**config.mk**
```make
export PLATFORM = asap7
export DESIGN_NAME = argmax_top2_scan
export DESIGN_NICKNAME = d
export VERILOG_FILES = /design/src/rtl/argmax_top2_scan.sv
export SDC_FILE = /design/constraint.sdc
export NUM_CORES = 1
export LEC_CHECK = 0
export ABC_CLOCK_PERIOD_IN_PS = 1745
export BUFFER_PORTS_ARGS = -buffer_cell BUFx2_ASAP7_75t_R
export CELL_PAD_IN_SITES_DETAIL_PLACEMENT = 0
export CELL_PAD_IN_SITES_GLOBAL_PLACEMENT = 2
export CORE_ASPECT_RATIO = 0.5
export CORE_UTILIZATION = 44
export CORNER = TC
export CTS_BUF_LIST = BUFx8_ASAP7_75t_R
export DETAILED_ROUTE_END_ITERATION = 12
export HOLD_SLACK_MARGIN = 2.0
export PLACE_DENSITY_LB_ADDON = 0.1
export RECOVER_POWER = 100
export SYNTH_ARGS = -nofsm -noshare
export SYNTH_HDL_FRONTEND = slang
export SYNTH_SLANG_ARGS = --single-unit
```
**constraint.sdc**
```tcl
# times in ps, capacitances in fF
create_clock -name clk -period 1745 [get_ports clk]
set_clock_uncertainty 20 [all_clocks]
set_input_delay 261.75 -clock clk [delete_from_list [all_inputs] [get_ports clk]]
set_output_delay 261.75 -clock clk [all_outputs]
set_load 0.5 [all_outputs]
```
**src/rtl/argmax_top2_scan.sv**
```systemverilog
`default_nettype none
// argmax_top2_scan: snapshots N_IN signed scores, scans LANES per clock, reports argmax, runner-up and margin.
// Rev 1.0
module argmax_top2_scan #(
  parameter int N_IN   = 10,
  parameter int DATA_W = 16,
  parameter int LANES  = 1,
  parameter int IDX_W  = 8
) (
  input  logic                        clk,
  input  logic                        reset,
  input  logic                        enable,
  input  logic [N_IN-1:0][DATA_W-1:0] in_data,
  output logic [IDX_W-1:0]            digit,
  output logic signed [DATA_W-1:0]    max,
  output logic signed [DATA_W-1:0]    second,
  output logic [DATA_W:0]             margin,
  output logic                        busy,
  output logic                        layer_done
);

  localparam int CNT_W = $clog2(N_IN + LANES + 1);
  localparam logic signed [DATA_W-1:0] MOST_NEG = {1'b1, {(DATA_W-1){1'b0}}};

  typedef enum logic [1:0] {S_IDLE = 2'd0, S_SCAN = 2'd1, S_DONE = 2'd2} state_t;

  state_t                     state_q, state_d;
  logic signed [DATA_W-1:0]   snap_q [N_IN];
  logic signed [DATA_W-1:0]   snap_d [N_IN];
  logic [CNT_W-1:0]           cnt_q, cnt_d;
  logic signed [DATA_W-1:0]   best_q, best_d;
  logic signed [DATA_W-1:0]   sbest_q, sbest_d;
  logic [IDX_W-1:0]           best_idx_q, best_idx_d;
  logic [IDX_W-1:0]           digit_q, digit_d;
  logic signed [DATA_W-1:0]   max_q, max_d;
  logic signed [DATA_W-1:0]   second_q, second_d;
  logic [DATA_W:0]            margin_q, margin_d;
  logic                       busy_q, busy_d;
  logic                       done_q, done_d;

  logic signed [DATA_W-1:0]   chain_best, chain_second, lane_x;
  logic [IDX_W-1:0]           chain_idx;
  logic [CNT_W-1:0]           lane_idx;
  logic                       lane_ok;
  logic                       last_scan;

  // Lanes are folded in ascending index order so any LANES matches the one-lane result.
  always_comb begin
    chain_best   = best_q;
    chain_second = sbest_q;
    chain_idx    = best_idx_q;
    lane_idx     = '0;
    lane_x       = MOST_NEG;
    lane_ok      = 1'b0;
    for (int l = 0; l < LANES; l++) begin
      lane_idx = cnt_q + CNT_W'(l);
      lane_x   = MOST_NEG;
      lane_ok  = 1'b0;
      for (int j = 0; j < N_IN; j++) begin
        if (lane_idx == CNT_W'(j)) begin
          lane_x  = snap_q[j];
          lane_ok = 1'b1;
        end
      end
      if (lane_ok) begin
        if (lane_x > chain_best) begin
          chain_second = chain_best;
          chain_best   = lane_x;
          chain_idx    = IDX_W'(lane_idx);
        end else if (lane_x > chain_second) begin
          chain_second = lane_x;
        end
      end
    end
  end

  assign last_scan = (cnt_q + CNT_W'(LANES)) >= CNT_W'(N_IN);

  always_comb begin
    state_d    = state_q;
    snap_d     = snap_q;
    cnt_d      = cnt_q;
    best_d     = best_q;
    sbest_d    = sbest_q;
    best_idx_d = best_idx_q;
    digit_d    = digit_q;
    max_d      = max_q;
    second_d   = second_q;
    margin_d   = margin_q;
    busy_d     = busy_q;
    done_d     = done_q;
    case (state_q)
      S_IDLE: begin
        if (enable) begin
          for (int j = 0; j < N_IN; j++) snap_d[j] = in_data[j];
          best_d     = MOST_NEG;
          sbest_d    = MOST_NEG;
          best_idx_d = '0;
          cnt_d      = '0;
          busy_d     = 1'b1;
          state_d    = S_SCAN;
        end
      end
      S_SCAN: begin
        if (!enable) begin
          // Abort: partial result is dropped, published outputs keep the last completed scan.
          busy_d  = 1'b0;
          state_d = S_IDLE;
        end else begin
          best_d     = chain_best;
          sbest_d    = chain_second;
          best_idx_d = chain_idx;
          cnt_d      = cnt_q + CNT_W'(LANES);
          if (last_scan) begin
            digit_d  = chain_idx;
            max_d    = chain_best;
            second_d = chain_second;
            margin_d = {chain_best[DATA_W-1], chain_best} - {chain_second[DATA_W-1], chain_second};
            busy_d   = 1'b0;
            done_d   = 1'b1;
            state_d  = S_DONE;
          end
        end
      end
      S_DONE: begin
        if (!enable) begin
          done_d  = 1'b0;
          state_d = S_IDLE;
        end
      end
      default: begin
        busy_d  = 1'b0;
        done_d  = 1'b0;
        state_d = S_IDLE;
      end
    endcase
  end

  always_ff @(posedge clk or negedge reset) begin
    if (!reset) begin
      state_q    <= S_IDLE;
      for (int j = 0; j < N_IN; j++) snap_q[j] <= '0;
      cnt_q      <= '0;
      best_q     <= '0;
      sbest_q    <= '0;
      best_idx_q <= '0;
      digit_q    <= '0;
      max_q      <= '0;
      second_q   <= '0;
      margin_q   <= '0;
      busy_q     <= 1'b0;
      done_q     <= 1'b0;
    end else begin
      state_q    <= state_d;
      snap_q     <= snap_d;
      cnt_q      <= cnt_d;
      best_q     <= best_d;
      sbest_q    <= sbest_d;
      best_idx_q <= best_idx_d;
      digit_q    <= digit_d;
      max_q      <= max_d;
      second_q   <= second_d;
      margin_q   <= margin_d;
      busy_q     <= busy_d;
      done_q     <= done_d;
    end
  end

  assign digit      = digit_q;
  assign max        = max_q;
  assign second     = second_q;
  assign margin     = margin_q;
  assign busy       = busy_q;
  assign layer_done = done_q;

endmodule
`default_nettype wire

```
==> run_results.csv, run 1 <==
group,metric,value,unit
status,status,"finished with violations",
status,violations,"capacitance limit, slew limit",
die,chipHeight,18.2,um
global_routing,grtUsageTotal,11.4,%
clocking,cts_max_path_buffers,3,
timing,tns,0,ps
synth,syn_avg_cell_area,0.144,um2
worst_setup_path,worst_ep_required_time,1806,ps
clocking,cts.repair.resized,0,
layout,multi_input_area,116,um2
min_path,hold_class,"register to register",
pwr,seqPwrFrac,20.9,%
worst_setup_path,startpoint_type,"register",
synth,ys_seq_area_share,43.2,%
worst_setup_path,critPathLaunch,"cnt_q[2]",
layout,fin_area,262,um2
layout,regArea,100,um2
pwr,power,1.24,mW
timing,setup_viol,0,
pwr,power.density,4750,nW/um2
worst_setup_path,critPathSlowestCell,"AO21x1",
worst_setup_path,cp.arrival,1429,ps
synth,synthDistinctLibCells,52,
worst_setup_path,crit_type,"register to register",
worst_setup_path,r2r_cells,22,
timing,drv_slew,476,
clocking,clock_sinks,265,
clocking,h-tree-depth,1,
pwr,power.leakage,171,nW
die,core,517,um2
layout,area_growth,12.9,%
timing,post-route-min-period,1368,ps
pwr,combPwrFrac,68.3,%
layout,n_antenna_cell,0,
clocking,cts_setup_buffers,0,
timing,tightest_slew,818,ps
layout,layout.nets,2194,
worst_setup_path,critPathMaxFanout,52,
synth,yosys_warnings,1,
global_routing,grt_pass1_vias,15231,
worst_setup_path,cp_slowest_stage_delay,200,ps
synth,ys_ff_latch,265,
pwr,ir_drop,2.32,mV
detailed_routing,drtPass1Iterations,4,
detailed_routing,via_per_inst,7.72,
layout,fillers,2906,
detailed_routing,drt-total-wl,6100,um
timing,post-route-period-util,78.4,%
layout,layout-drive-gt1-share,27.2,%
die,row_count,59,
pwr,p_sw,0.548,mW
die,ios,222,
placed_design,placed_cell_area,256,um2
placed_design,hpwl,4410,um
synth,synthCells,1616,
timing,hold_ws,36.1,ps
worst_setup_path,r2r-end,"margin[12]",
synth,async_reset_ff_share,100,%
worst_setup_path,cp-endpoint,"margin[12]",
pwr,switching_share,44.0,%
placed_design,pre_cts_slack,665,ps
worst_setup_path,cpMostUsedCell,"AND5x1",
layout,stdcell_count,2198,
synth,syn-cell-area,232,um2
die,initial_core_util,44.9,%
placed_design,gp_congestion,0.598,
detailed_routing,drtIter0Drc,492,
clocking,cts_tree,"done",
timing,hold_viol,0,
timing,setup_ws,377,ps
pwr,power.share.clock,10.7,%
worst_setup_path,worstReg2RegStart,"cnt_q[2]",
die,die-area,629,um2
pwr,cellInternalPower,0.697,mW
layout,final_core_util,50.7,%
clocking,ctsHoldBuffers,0,
placed_design,dpl.cell_count,2144,
worst_setup_path,r2r_setup_slack,377,ps
clocking,clk_latency,92,ps
placed_design,numPortBuffers,221,
clocking,path_clk_slew,16,ps
timing,slew_headroom,-156,%
flow_run,cap_viol_max_count,3,
global_routing,gr-total-overflow,0,
die,die_w,34.5,um
timing,max_freq,731,MHz
detailed_routing,wl_per_cell,2.77,um
synth,ys.flop_type,"DFFASRHQNx1",
detailed_routing,drc,0,
global_routing,grt_pass1_wl,9010,um
clocking,clockRootBuffer,"BUFx8",
timing,rsz0062_at_grt,"no",
global_routing,grt_start_max_net_pins,158,
worst_setup_path,critPathCaptureType,"register",
detailed_routing,num_vias,16966,
detailed_routing,drtAntennaViolNets,0,
clocking,cts-buffers-inserted,30,
worst_setup_path,crit_chain,"BUFx2 > INVx1 > NAND2x1 > AO21x1 > AND5x1 > XNOR2x2 > AND4x2 > AND5x1 > AO22x1 > AO21x1 > NAND2x1 > OA31x2 > FAx1 > INVx1 > AND3x1 > OA21x2 > OR4x1 > AND5x1 > OA31x2 > OA211x2 > OR3x1 > OA211x2",
power groups by stage:
| stage | clock network [mW] | registers [mW] | logic, mW |
|---|---|---|---|
| 3_3_place_gp | 0 | 0.264 | 0.844 |
| 6_report | 0.134 | 0.261 | 0.850 |
| 5_1_grt | 0.142 | 0.263 | 0.890 |
| 4_1_cts | 0.136 | 0.260 | 0.848 |
| 2_1_floorplan | 0 | 0.253 | 0.757 |
| 3_5_place_dp | 0 | 0.264 | 0.847 |
state kept, by name, summed over array words and instances (netlist names):
register,count
snap_q,160
margin,17
best_q,16
max,16
sbest_q,16
second,16
best_idx_q,8
digit,8
cnt_q,4
state_q,2
busy,1
layer_done,1
synth_stat cells, drive strengths merged (24+ instances only):
library cell,count,area [um2]
AND2,74,6.47
AND3,27,2.36
AO21,255,22.3
AOI21,26,3.03
BUF,116,9.58
DFFASRHQN,265,100
INV,118,5.23
NAND2,85,7.79
NOR2,186,16.3
OA21,53,5.41
OA211,24,2.80
OAI22,30,4.37
OR2,25,2.19
OR3,98,8.57
XNOR2,41,6.62
how the worst min path moves through the flow:
stage / endpoint / slack (ps) / depth (start not counted) / from
detailed placement: digit[5] / 37 / 1 / digit[5]
global placement: digit[5] / 36 / 1 / digit[5]
floorplan: digit[4] / 35 / 1 / digit[4]
CTS: digit[5] / 36 / 1 / digit[5]
finish: digit[5] / 36 / 1 / digit[5]
global route: digit[5] / 38 / 1 / digit[5]
area by class of cell:
class	instances	area share [%]
Clock buffer	34	2.27
Sequential cell	265	38.3
Tap cell	148	1.65
Multi-Input combinational cell	1116	44.4
Tie cell	265	4.42
Clock inverter	19	0.450
Inverter	118	1.98
Timing Repair Buffer	233	6.50
cell usage in the layout (no fill, tap or decap), types with 11 or more instances in the layout:
cell         Yosys  layout
BUFx8            0      34
AO22x1          22      23
BUFx2           85     229
AOI21x1         26      26
INVx1          114     131
XNOR2x2         38      38
OR2x2           25      25
AO21x1         255     255
TIEHIx1          1     265
OA31x2          11      11
OA21x2          53      53
OA211x2         24      24
NOR2x1         186     186
AO31x2          11      11
AO32x1          12      12
MAJx2           11      11
AND2x2          74      74
DFFASRHQNx1    265     265
OR3x1           98      98
OR4x1           13      13
OAI21x1         19      19
AND4x1          12      12
AND3x1          27      27
OAI22x1         30      30
NAND2x1         79      79
worst max-delay path: cells and delay by family (launching register included):
family          cells  cell delay, ps
compound gates      8             431
xor+xnor            1              43
fa+ha+maj           1              38
buf+inv             3             300
flops               1              54
simple gates        9             428
layer usage:
| layer | vias to the layer above | wire (um) | GRT usage, % |
|---|---|---|---|
| M7 | - | 0 | 0 |
| M6 | 0 | 0 | 0 |
| M5 | 2 | 227 | 2.57 |
| M4 | 217 | 550 | 3.06 |
| M3 | 1019 | 2820 | 21.7 |
| M2 | 9616 | 2500 | 28.6 |
| M1 | 6112 | - | - |
cells by family (layout without fill, tap and decap cells):
logic type / after synthesis / in the layout / synth area share (%)
compound gates: 501 / 501 / 24.1
other cells: 1 / 265 / 0.0188
xor+xnor: 49 / 49 / 3.41
fa+ha+maj: 13 / 13 / 0.797
buf+inv: 234 / 404 / 6.38
simple gates: 553 / 553 / 22.0
flops: 265 / 265 / 43.2
Note: power is estimated with default switching activity, not from simulation.
==> run 2: changes to the inputs <==
--- a/config.mk
+++ b/config.mk
@@ -5,12 +5,12 @@
 export SDC_FILE = /design/constraint.sdc
 export NUM_CORES = 1
 export LEC_CHECK = 0
-export ABC_CLOCK_PERIOD_IN_PS = 1745
+export ABC_CLOCK_PERIOD_IN_PS = 1180
 export BUFFER_PORTS_ARGS = -buffer_cell BUFx2_ASAP7_75t_R
 export CELL_PAD_IN_SITES_DETAIL_PLACEMENT = 0
 export CELL_PAD_IN_SITES_GLOBAL_PLACEMENT = 2
 export CORE_ASPECT_RATIO = 0.5
-export CORE_UTILIZATION = 44
+export CORE_UTILIZATION = 37
 export CORNER = TC
 export CTS_BUF_LIST = BUFx8_ASAP7_75t_R
 export DETAILED_ROUTE_END_ITERATION = 12
==> constraint.sdc (replaced) <==
# times in ps, capacitances in fF
create_clock -name clk -period 1180 [get_ports clk]
set_clock_uncertainty 20 [all_clocks]
set_input_delay 177 -clock clk [delete_from_list [all_inputs] [get_ports clk]]
set_output_delay 177 -clock clk [all_outputs]
set_load 0.5 [all_outputs]
==> run_results.csv, run 2 (synthesized netlist as in run 1, its figures left out) <==
group,metric,value,unit
clocking,clock_sinks,265,
timing,max_freq,918,MHz
timing,hold_viol,0,
timing,drv_slew,450,
worst_setup_path,startpoint_type,"register",
placed_design,numPortBuffers,221,
detailed_routing,drc,0,
detailed_routing,drt-total-wl,6500,um
status,status,"finished with violations",
layout,largest_reg_flops,160,
detailed_routing,wl_per_cell,2.92,um
min_path,hold_class,"register to register",
die,initial_core_util,37.4,%
timing,rsz0062_at_grt,"no",
pwr,power.leakage,173,nW
global_routing,gr-total-overflow,0,
pwr,power.density,7040,nW/um2
flow_run,cap_viol_max_count,2,
worst_setup_path,critPathSlowestCell,"DFFASRHQNx1",
worst_setup_path,cp.arrival,1141,ps
layout,regArea,100,um2
layout,fillers,3320,
pwr,switching_share,44.2,%
clocking,path_clk_slew,17,ps
clocking,cts.repair.resized,0,
die,row_count,65,
worst_setup_path,cp_slowest_stage_delay,98,ps
timing,slew_headroom,-110,%
detailed_routing,num_vias,17087,
die,die_w,37.4,um
worst_setup_path,worst_ep_required_time,1231,ps
global_routing,grtUsageTotal,10.4,%
pwr,cellInternalPower,1.04,mW
placed_design,gp_congestion,0.592,
timing,post-route-period-util,92.3,%
layout,layout.nets,2201,
worst_setup_path,crit_chain,"BUFx2 > INVx3 > AND2x2 > AOI221x1 > AND4x1 > XNOR2x1 > AND5x1 > AND3x1 > OAI21x1 > AOI21x1 > BUFx2 > AND2x2 > AO31x2 > XNOR2x2 > OR2x2 > OA211x2 > AO211x2 > MAJx2 > AOI21x1 > FAx1 > NAND2x1 > OA21x2",
detailed_routing,drtAntennaViolNets,0,
worst_setup_path,crit_type,"register to register",
clocking,cts_tree,"done",
placed_design,hpwl,4720,um
clocking,h-tree-depth,1,
pwr,ir_drop,3.18,mV
worst_setup_path,critPathMaxFanout,32,
die,chipHeight,19.7,um
pwr,combPwrFrac,67.7,%
placed_design,placed_cell_area,257,um2
clocking,cts-buffers-inserted,31,
worst_setup_path,crit_family,"simple AND/OR/NAND/NOR gates",
layout,multi_input_area,117,um2
detailed_routing,via_per_inst,7.69,
clocking,ctsHoldBuffers,0,
die,core,621,um2
worst_setup_path,crit_buf_inv,3,
detailed_routing,drtIter0Drc,466,
layout,most-common-layout-cells,"265 x DFFASRHQNx1, 265 x TIEHIx1, 254 x AO21x1",
pwr,seqPwrFrac,20.8,%
clocking,cts_setup_buffers,0,
timing,tns,0,ps
clocking,clk_latency,92,ps
timing,hold_ws,36.0,ps
global_routing,grt_pass1_vias,15256,
layout,fin_area,264,um2
global_routing,grt_start_max_net_pins,144,
detailed_routing,drtPass1Iterations,4,
layout,layout-drive-gt1-share,28.1,%
layout,area_growth,13.8,%
clocking,clockRootBuffer,"BUFx8",
pwr,power,1.86,mW
clocking,cts_max_path_buffers,3,
layout,top_register,"snap_q",
timing,post-route-min-period,1090,ps
pwr,power.share.clock,11.5,%
timing,setup_viol,0,
die,ios,222,
global_routing,grt_pass1_wl,9380,um
worst_setup_path,critPathCaptureType,"register",
die,die-area,738,um2
status,violations,"capacitance limit, slew limit",
timing,tightest_slew,671,ps
layout,n_antenna_cell,0,
pwr,p_sw,0.823,mW
## run 2: cell count changes in the layout (fill, tap and decap cells not counted), sizes merged
cell,change
BUF,+11
CKINVDC,-1
INV,-1
## run 2: worst paths after layout
check | start | to | slack (ps) | depth (start not counted)
max | cnt_q[1] | margin[15] | 90 | 22
min | digit[4] | digit[4] | 36 | 1
max reg2reg | cnt_q[1] | margin[15] | 90 | 22
min reg2reg | digit[4] | digit[4] | 36 | 1
max in group asynchronous | reset | snap_q[130] | 572 | 2
min in group asynchronous | reset | max[13] | 195 | 1
## run 2: stage by stage
stage | cells | utilization, % | setup slack, ps
after CTS | 2221 | 42.7 | 148
after global placement | 2165 | 41.4 | 157
after global routing | 2222 | 42.6 | 61.8
after floorplan | 1880 | - | 355
after detailed placement | 2165 | 41.4 | 152
final | 2222 | 42.6 | 90.3
## run 2: power by group through the flow
| stage | logic (mW) | registers [mW] | clock network [mW] |
|---|---|---|---|
| 3_3_place_gp | 1.26 | 0.393 | 0 |
| 3_5_place_dp | 1.26 | 0.391 | 0 |
| 5_1_grt | 1.32 | 0.392 | 0.229 |
| 6_report | 1.26 | 0.387 | 0.215 |
| 2_1_floorplan | 1.12 | 0.374 | 0 |
| 4_1_cts | 1.26 | 0.387 | 0.219 |
## run 2: per-layer routing
layer  up-vias  GRT usage, %  routed length, um
M1        6125             -                  -
M6           0             0                  1
M4         209          2.62                485
M3         936          19.9               2980
M5           4          1.94                215
M2        9813          26.4               2820
M7           -             0                  0
## run 2: area by class of cell
type | count | share of cell area (%)
clock buffer | 39 | 2.58
clock inverter | 17 | 0.342
inverter | 118 | 1.98
multi-input combinational | 1116 | 44.3
sequential | 265 | 38.0
tap | 163 | 1.80
tie | 265 | 4.38
timing repair buffer | 239 | 6.66
==> run 3: changes to the inputs <==
--- a/config.mk
+++ b/config.mk
@@ -10,9 +10,9 @@
 export CELL_PAD_IN_SITES_DETAIL_PLACEMENT = 0
 export CELL_PAD_IN_SITES_GLOBAL_PLACEMENT = 2
 export CORE_ASPECT_RATIO = 0.5
-export CORE_UTILIZATION = 37
+export CORE_UTILIZATION = 36
 export CORNER = TC
-export CTS_BUF_LIST = BUFx8_ASAP7_75t_R
+export CTS_BUF_LIST = BUFx16f_ASAP7_75t_R
 export DETAILED_ROUTE_END_ITERATION = 12
 export HOLD_SLACK_MARGIN = 2.0
 export PLACE_DENSITY_LB_ADDON = 0.1
==> run_results.csv, run 3 (synthesized netlist as in run 1, its figures left out) <==
group,metric,value,unit
detailed_routing,m4_length,439,um
placed_design,gp_congestion,0.582,
layout,layout-drive-gt1-share,27.5,%
worst_setup_path,critPathLaunch,"cnt_q[2]",
worst_setup_path,crit_chain,"INVx1 > OR3x1 > AOI21x1 > OR5x1 > XOR2x2 > AND5x1 > AND3x1 > AO22x2 > AO21x2 > BUFx3 > NOR2x1 > AO21x1 > OR2x2 > MAJx2 > OA211x2 > AO211x2 > MAJx2 > AOI21x1 > FAx1 > NAND2x1 > OA21x2",
die,die-area,757,um2
layout,area_growth,13.3,%
detailed_routing,drc,0,
min_path,hold_class,"register to register",
layout,most-common-layout-cells,"265 x DFFASRHQNx1, 265 x TIEHIx1, 254 x AO21x1",
detailed_routing,drtAntennaViolNets,0,
worst_setup_path,critPathSlowestCell,"INVx1",
placed_design,pre_cts_slack,168,ps
timing,max_freq,918,MHz
timing,hold_ws,36.2,ps
worst_setup_path,critPathMaxFanout,38,
worst_setup_path,cp-endpoint,"margin[15]",
layout,stdcell_count,2196,
clocking,ctsHoldBuffers,0,
timing,hold_viol,0,
clocking,cts.repair.resized,0,
layout,regArea,100,um2
clocking,cts_setup_buffers,0,
clocking,h-tree-depth,1,
global_routing,grt_pass1_vias,14869,
worst_setup_path,cp.depth,21,
clocking,clk_latency,77,ps
worst_setup_path,crit_family,"simple AND/OR/NAND/NOR gates",
pwr,ir_drop,3.37,mV
layout,n_antenna_cell,0,
die,row_count,66,
placed_design,numPortBuffers,221,
worst_setup_path,r2r_setup_slack,90,ps
worst_setup_path,r2r-end,"margin[15]",
worst_setup_path,crit_type,"register to register",
status,violations,"capacitance limit, slew limit",
detailed_routing,wl_m3,3000,um
pwr,power.density,7020,nW/um2
clocking,cts_max_path_buffers,3,
detailed_routing,num_vias,16877,
detailed_routing,drtPass1Iterations,4,
detailed_routing,drtIter0Drc,483,
die,core,639,um2
worst_setup_path,crit_buf_inv,2,
detailed_routing,drt-total-wl,6520,um
global_routing,gr-total-overflow,0,
detailed_routing,via_per_inst,7.69,
timing,rsz0062_at_grt,"no",
global_routing,grtUsageTotal,10.1,%
timing,post-route-period-util,92.3,%
placed_design,dpl.cell_count,2168,
min_path,hold_depth,1,
worst_setup_path,r2r_cells,21,
timing,setup_ws,90.3,ps
die,chipHeight,20.0,um
global_routing,grt_start_max_net_pins,146,
die,ios,222,
placed_design,hpwl,4830,um
global_routing,grt_pass1_wl,9350,um
timing,setup_viol,0,
timing,post-route-min-period,1090,ps
worst_setup_path,worst_ep_required_time,1212,ps
worst_setup_path,critPathCaptureType,"register",
layout,top_register,"snap_q",
worst_setup_path,worstReg2RegStart,"cnt_q[2]",
layout,largest_reg_flops,160,
timing,drv_slew,401,
timing,tns,0,ps
flow_run,cap_viol_max_count,1,
detailed_routing,wl_per_cell,2.97,um
clocking,clock_sinks,265,
die,initial_core_util,36.4,%
timing,slew_headroom,-126,%
timing,tightest_slew,723,ps
layout,multi_input_area,117,um2
die,die_w,37.9,um
detailed_routing,m2Wirelength,2880,um
clocking,cts_tree,"done",
status,status,"finished with violations",
clocking,cts-buffers-inserted,16,
clocking,path_clk_slew,19,ps
pwr,power.leakage,173,nW
worst_setup_path,cp_slowest_stage_delay,160,ps
worst_setup_path,cp.arrival,1122,ps
clocking,clockRootBuffer,"BUFx16f",
layout,layout.nets,2186,
layout,fillers,3398,
worst_setup_path,startpoint_type,"register",
run 3: layout make-up:
| cell class | instances | share of cell area (%) |
|---|---|---|
| tap | 166 | 1.84 |
| clock inverter | 11 | 0.515 |
| clock buffer | 16 | 1.95 |
| tie | 265 | 4.40 |
| multi-input combinational | 1116 | 44.4 |
| sequential | 265 | 38.2 |
| inverter | 118 | 1.98 |
| timing repair buffer | 239 | 6.71 |
run 3: metal layers:
metal | part of all wire [%] | GRT usage (%) | up-vias
M1 | - | - | 6082
M2 | 44 | 26.0 | 9741
M3 | 46 | 19.0 | 876
M4 | 6.7 | 2.36 | 178
M5 | 3.1 | 1.90 | 0
M6 | 0 | 0 | 0
M7 | 0 | 0 | -
run 3: how the worst min path moves through the flow:
| stage | start | to |
|---|---|---|
| 2_1_floorplan | digit[4] | digit[4] |
| 3_3_place_gp | digit[6] | digit[6] |
| 3_5_place_dp | digit[6] | digit[6] |
| 4_1_cts | digit[6] | digit[6] |
| 5_1_grt | digit[7] | digit[7] |
| 6_report | digit[6] | digit[6] |
run 3: per-stage QoR:
step | total power [mW] | area, um2 | util [%]
5_1_grt | 1.92 | 263 | 41.2
2_1_floorplan | 1.49 | 244 | -
6_report | 1.85 | 263 | 41.2
4_1_cts | 1.86 | 264 | 41.3
3_5_place_dp | 1.65 | 257 | 40.3
3_3_place_gp | 1.65 | 257 | 40.3
run 3: power by group:
group	total, mW	switching [mW]	internal [mW]
logic	1.26	0.653	0.603
registers	0.390	0.0670	0.323
clock network	0.202	0.104	0.0987
total	1.85	0.824	1.02
run 3: worst register-to-register path: cells and delay by family (launching register included):
| kind | cells | stage delay, ps |
|---|---|---|
| AO/OA/AOI/OAI | 8 | 266 |
| adder cells (fa/ha/maj) | 3 | 105 |
| buffers and inverters | 2 | 227 |
| XOR/XNOR | 1 | 53 |
| AND/OR/NAND/NOR | 7 | 288 |
| flip-flops | 1 | 108 |
